### config.mk
export PLATFORM = asap7
export DESIGN_NAME = uart_tx_framer
export DESIGN_NICKNAME = d
export VERILOG_FILES = /design/src/rtl/uart_tx_framer.sv
export SDC_FILE = /design/constraint.sdc
export NUM_CORES = 1
export LEC_CHECK = 0
export BUFFER_PORTS_ARGS = -buffer_cell BUFx3_ASAP7_75t_R
export CORE_MARGIN = 1.2
export CORE_UTILIZATION = 40
export CORNER = BC
export CTS_CLUSTER_DIAMETER = 8
export DETAILED_ROUTE_END_ITERATION = 8
export HOLD_SLACK_MARGIN = 8.0
export SLEW_MARGIN = 20
export SYNTH_ARGS = -nofsm -noshare
export SYNTH_HDL_FRONTEND = slang
export SYNTH_SLANG_ARGS = --single-unit
### constraint.sdc
# times in ps, capacitances in fF
create_clock -name clk_sis -period 170 [get_ports clk_sis]
set_input_delay 34 -clock clk_sis [delete_from_list [all_inputs] [get_ports clk_sis]]
set_output_delay 34 -clock clk_sis [all_outputs]
set_load 1 [all_outputs]
### src/rtl/uart_tx_framer.sv
// uart_tx_framer: UART serial transmit stage.
// Accepts bytes through a valid/ready handshake into a one-entry holding buffer.
// Each byte is framed as one start bit, eight data bits sent LSB first, an
// optional parity bit, and STOP_BITS stop bits. The bit period is
// CLKS_PER_BIT cycles of clk_sis.
//
// Ports:
//   clk_sis    in   system clock; all logic on its rising edge
//   rst        in   synchronous, active-high reset
//   data_in    in   [7:0] byte to send; sampled only on the accept edge
//   data_valid in   producer has a byte on data_in
//   data_ready out  holding buffer empty; byte accepted on data_valid & data_ready
//   tx         out  serial line; idle high
//   busy       out  a frame is on the line (start through last stop cycle)
//   done       out  one-cycle pulse on the last cycle of the final stop bit
//
// Build option: define UART_PARITY_EN to insert a parity bit after the data
// bits. PARITY_ODD selects odd parity (1) or even parity (0).
//
// All outputs are registered from the current FSM state, so the line lags
// the state register by one cycle. A byte accepted at edge N is loaded at
// N+1, and tx falls at N+2.

module uart_tx_framer #(
    parameter int unsigned CLKS_PER_BIT = 4,
    parameter int unsigned STOP_BITS    = 1,
    parameter bit          PARITY_ODD   = 1'b0
) (
    input  logic       clk_sis,
    input  logic       rst,
    input  logic [7:0] data_in,
    input  logic       data_valid,
    output logic       data_ready,
    output logic       tx,
    output logic       busy,
    output logic       done
);

    localparam int unsigned CW = $clog2(CLKS_PER_BIT);

    localparam logic [2:0] S_IDLE   = 3'd0;
    localparam logic [2:0] S_START  = 3'd1;
    localparam logic [2:0] S_DATA   = 3'd2;
    localparam logic [2:0] S_STOP   = 3'd4;
`ifdef UART_PARITY_EN
    localparam logic [2:0] S_PARITY = 3'd3;
    localparam logic [2:0] DATA_NEXT = S_PARITY;
`else
    // Without the parity slot, PARITY_ODD has no effect on the frame.
    localparam logic [2:0] DATA_NEXT = PARITY_ODD ? S_STOP : S_STOP;
`endif

    logic [2:0]    state;
    logic [CW-1:0] baud_cnt;
    logic [2:0]    bit_cnt;
    logic [7:0]    shift;
    logic [7:0]    buf_data;
    logic          buf_full;
`ifdef UART_PARITY_EN
    logic          par_bit;
`endif

    logic accept;
    logic bit_end;
    logic stop_end;
    logic load;
    logic buf_full_nxt;

    always_comb begin
        accept   = data_valid && data_ready;
        bit_end  = (baud_cnt == CW'(CLKS_PER_BIT - 1));
        stop_end = (state == S_STOP) && bit_end && (bit_cnt == 3'(STOP_BITS - 1));
        // The buffer drains from IDLE, or straight out of the final stop cycle
        // so that back-to-back frames have no idle gap.
        load     = buf_full && ((state == S_IDLE) || stop_end);
        // accept and load are exclusive: accept needs an empty buffer and load
        // needs a full one.
        buf_full_nxt = buf_full;
        if (load) begin
            buf_full_nxt = 1'b0;
        end
        if (accept) begin
            buf_full_nxt = 1'b1;
        end
    end

    always_ff @(posedge clk_sis) begin
        if (rst) begin
            state      <= S_IDLE;
            baud_cnt   <= '0;
            bit_cnt    <= '0;
            shift      <= '0;
            buf_data   <= '0;
            buf_full   <= 1'b0;
`ifdef UART_PARITY_EN
            par_bit    <= 1'b0;
`endif
            data_ready <= 1'b1;
            tx         <= 1'b1;
            busy       <= 1'b0;
            done       <= 1'b0;
        end else begin
            buf_full   <= buf_full_nxt;
            data_ready <= !buf_full_nxt;
            busy       <= (state != S_IDLE);
            done       <= stop_end;

            case (state)
                S_START:  tx <= 1'b0;
                S_DATA:   tx <= shift[0];
`ifdef UART_PARITY_EN
                S_PARITY: tx <= par_bit;
`endif
                default:  tx <= 1'b1;
            endcase

            if (accept) begin
                buf_data <= data_in;
            end

            case (state)
                S_IDLE: begin
                    baud_cnt <= '0;
                    bit_cnt  <= '0;
                    if (buf_full) begin
                        state <= S_START;
                    end
                end
                S_START: begin
                    if (bit_end) begin
                        baud_cnt <= '0;
                        bit_cnt  <= '0;
                        state    <= S_DATA;
                    end else begin
                        baud_cnt <= baud_cnt + 1'b1;
                    end
                end
                S_DATA: begin
                    if (bit_end) begin
                        baud_cnt <= '0;
                        shift    <= shift >> 1;
                        if (bit_cnt == 3'd7) begin
                            bit_cnt <= '0;
                            state   <= DATA_NEXT;
                        end else begin
                            bit_cnt <= bit_cnt + 1'b1;
                        end
                    end else begin
                        baud_cnt <= baud_cnt + 1'b1;
                    end
                end
`ifdef UART_PARITY_EN
                S_PARITY: begin
                    if (bit_end) begin
                        baud_cnt <= '0;
                        bit_cnt  <= '0;
                        state    <= S_STOP;
                    end else begin
                        baud_cnt <= baud_cnt + 1'b1;
                    end
                end
`endif
                S_STOP: begin
                    if (bit_end) begin
                        baud_cnt <= '0;
                        if (stop_end) begin
                            bit_cnt <= '0;
                            state   <= buf_full ? S_START : S_IDLE;
                        end else begin
                            bit_cnt <= bit_cnt + 1'b1;
                        end
                    end else begin
                        baud_cnt <= baud_cnt + 1'b1;
                    end
                end
                default: begin
                    state <= S_IDLE;
                end
            endcase

            if (load) begin
                shift <= buf_data;
`ifdef UART_PARITY_EN
                par_bit <= (^buf_data) ^ PARITY_ODD;
`endif
            end
        end
    end

endmodule
==> flow_summary_export.csv <==
group,metric,value,unit
run_status,outcome,"completed",
timing,fin_skew,3.57,ps
detailed_routing,routed_wirelength,361,um
worst_setup_path,timing.critical_path.fanout_max,5,
detailed_routing,viasPerCell,6.03,
floorplan,floorplan.rows,25,
floorplan,floorplan.initialDensity,0.426,
worst_setup_path,worst_ep_required_time,196,ps
synthesis,async_flop_share,0,
timing,grt_setup_unrepaired,"no",
min_path,timing.hold.worst.start,"data_in[1]",
synthesis,postSynth.topFlopCell,"DFFHQNx1_ASAP7_75t_R",
clocking,cts-hold-fix-buffers,0,
detailed_routing,drcViolationCount,0,
grt,grt_util_overall,0.0522,
layout,final_cell_count_no_fill,236,
synthesis,post-synth-top-area-fraction,0.416,
synthesis,mappedNetlistNets,168,
grt,globalRoute.busiestLayer,"M2",
timing,setup_tns,0,ps
layout,layout_common_cells,"DFFHQNx1_ASAP7_75t_R, BUFx3_ASAP7_75t_R, INVx1_ASAP7_75t_R",
place,placement.io_buffers,14,
layout,mostFrequentLayoutCell,"DFFHQNx1_ASAP7_75t_R",
grt,grt-ovfl-total,0,
grt,grt_pass1_wl,596,um
timing,fin_crit_sh,0.947,
worst_setup_path,critPathLaunch,"bit_cnt[0]",
layout,inserted_diodes,0,
place,post-place-cells,226,
worst_setup_path,cp.arrival,187,ps
place,gpl.final_weighted_congestion,0.486,
min_path,worst_hold_path_type,"in -> reg",
floorplan,io_pins,15,
floorplan,die_y,9.53,um
detailed_routing,drt_first_iter_violations,16,
timing,maxSlewHeadroom,0.808,
power_and_ir_drop,p_seq_frac,0.538,
power_and_ir_drop,power.switching_fraction,0.275,
clocking,cts_tree,"built",
clocking,clock_tree.buffer_depth,2,
synthesis,yosysSeqAreaShare,0.416,
layout,synthToLayoutAreaGrowth,20.2,%
clocking,cts_sinks,29,
timing,number_of_endpoints_failing_setup_at_the_final_stage,0,
layout,fin_nets,196,
power_and_ir_drop,part_of_the_power_in_combinational_logic,0.160,
timing,worst-slew-pin-transition,61.5,ps
grt,use_m3,0.0952,
grt,global_route.usage.m2,0.116,
floorplan,die_area,90.8,sq um
worst_setup_path,worst_setup_path_start_kind,"flip-flop",
detailed_routing,wl_per_cell,1.53,um
detailed_routing,detailroute.via_count,1423,
floorplan,fp.coreArea,47.7,sq um
power_and_ir_drop,share_clk_of_total_power,0.302,
power_and_ir_drop,p_int,380,uW
detailed_routing,detail-route-antenna-nets,0,
clocking,cts-htree-levels,2,
power_and_ir_drop,netSwitchingPower,144,uW
floorplan,dieWidth,9.53,um
power_and_ir_drop,power_density,21400,nW/um^2
grt,globalRoutem4Util,0.0242,
place,dp_hpwl,262,um
synthesis,synth_warnings,1,
synthesis,synth.cell_area,20.3,sq um
timing,maxClockFrequency,6210,MHz
run,maxCapViolCount,0,
synthesis,ys_ff_latch,29,
clocking,worst_setup_hold_path_clk_slew,22,ps
timing,timing.hold.ws,13.9,ps
detailed_routing,dr.pass1.iters,2,
synthesis,post_synth.cell_area_avg,0.129,sq um
synthesis,synthDominantAreaCellType,"DFFHQNx1_ASAP7_75t_R",
layout,layout.core_utilization,0.511,
timing,timing.final.hold_violations,0,
synthesis,ys_top_cells_by_area,"DFFHQNx1_ASAP7_75t_R, AND2x2_ASAP7_75t_R, AO21x1_ASAP7_75t_R",
worst_setup_path,worst_r2r_startpoint,"bit_cnt[0]",
synthesis,synth.lib_cells_used.distinct,24,
clocking,clk_latency,37,ps
power_and_ir_drop,total_power,524,uW
clocking,tritoncts.num_buffers,5,
power_and_ir_drop,worst_ir_drop_vdd,3.82,mV
clocking,cts-root-buf,"BUFx2_ASAP7_75t_R",
timing,timing.final.crit_period,161,ps
layout,post_route_cells_drive_above_1_share,0.398,
grt,grt_max_degree,15,
synthesis,post_syn_instances,157,
power_and_ir_drop,p_leak,0.0168,uW
worst_setup_path,crit_type,"reg -> reg",
timing,report.final.slew_viol_count,0,
worst_setup_path,critical_path.endpoint_type,"flip-flop",
grt,number_of_global_route_vias_before_repair,1367,
[power by group through the flow]
stage                     sequential (uW)  clock [uW]  combinational, uW
final                                 282         158               83.8
after global routing                  283         169               87.9
after CTS                             282         160               83.1
after detailed placement              292           0               81.6
after global placement                292           0               80.8
after floorplan                       292           0               63.3
[synthesized netlist by cell type (3+ instances only)]
master                number
AND4x1_ASAP7_75t_R         5
OAI21x1_ASAP7_75t_R        8
NAND2x1_ASAP7_75t_R       13
AOI21x1_ASAP7_75t_R        5
DFFHQNx1_ASAP7_75t_R      29
BUFx6f_ASAP7_75t_R         3
AND3x1_ASAP7_75t_R         5
OA21x2_ASAP7_75t_R         6
INVx1_ASAP7_75t_R         15
AO21x1_ASAP7_75t_R        13
AND2x2_ASAP7_75t_R        13
NOR2x1_ASAP7_75t_R         8
OA211x2_ASAP7_75t_R        9
OR3x1_ASAP7_75t_R         10
BUFx3_ASAP7_75t_R          3
[through the flow]
step | worst slack, ps | cell area [sq um]
3_5_place_dp | -8.65 | 23.5
2_1_floorplan | 0.186 | 20.3
6_report | 9.08 | 24.4
3_3_place_gp | -4.41 | 23.5
4_1_cts | 1.90 | 24.3
5_1_grt | 3.06 | 24.4
[sequential cells by signal, indices dropped and copies added, names as in the netlist]
name        cells
baud_cnt        2
bit_cnt         3
buf_data        8
buf_full        1
busy            1
data_ready      1
done            1
shift           8
state           3
tx              1
[final timing paths]
path | endpoint | slack, ps | cells after the start
worst max register to register | shift[2] | 9 | 5
worst min-delay path | buf_data[1] | 14 | 2
worst max-delay path | shift[2] | 9 | 5
worst min register to register | shift[4] | 45 | 2
[final cells by class]
cell class	instances	area (sq um)
Clock inverter	1	0.0729
Timing Repair Buffer	28	2.68
Fill cell	264	23.3
Sequential cell	29	8.47
Clock buffer	7	0.554
Multi-Input combinational cell	106	10.5
Inverter	15	0.656
Tap cell	50	1.46
[critical path: stages, from the launching register on]
cell,delay [ps]
DFFHQNx2_ASAP7_75t_R,46
AND3x1_ASAP7_75t_R,23
AOI21x1_ASAP7_75t_R,14
OR3x2_ASAP7_75t_R,35
OR3x1_ASAP7_75t_R,25
OAI21x1_ASAP7_75t_R,6
[routing by layer]
| metal | up-vias | routed length (um) |
|---|---|---|
| M6 | 0 | 0 |
| M4 | 14 | 27 |
| M1 | 592 | - |
| M2 | 759 | 152 |
| M7 | - | 0 |
| M5 | 0 | 15 |
| M3 | 58 | 165 |
[cells by family after synthesis]
| logic type | after synthesis | synth area share |
|---|---|---|
| AOI/OAI and AO/OA | 43 | 0.224 |
| xor gates and xnor gates | 1 | 0.00789 |
| adders and majority gates | 1 | 0.00646 |
| buffers and inverters | 23 | 0.0739 |
| DFF | 29 | 0.416 |
| and+or+nand+nor | 60 | 0.272 |
[what timing repair did]
item / 4_1_cts / 5_1_grt
gates resized for setup: 1 / 1
setup buffers: 1 / 0
pin swaps: 0 / 1
gates cloned: 0 / 1
endpoints found under the setup margin: 7 / 7
No activity file was read; power rests on OpenSTA's default activity.
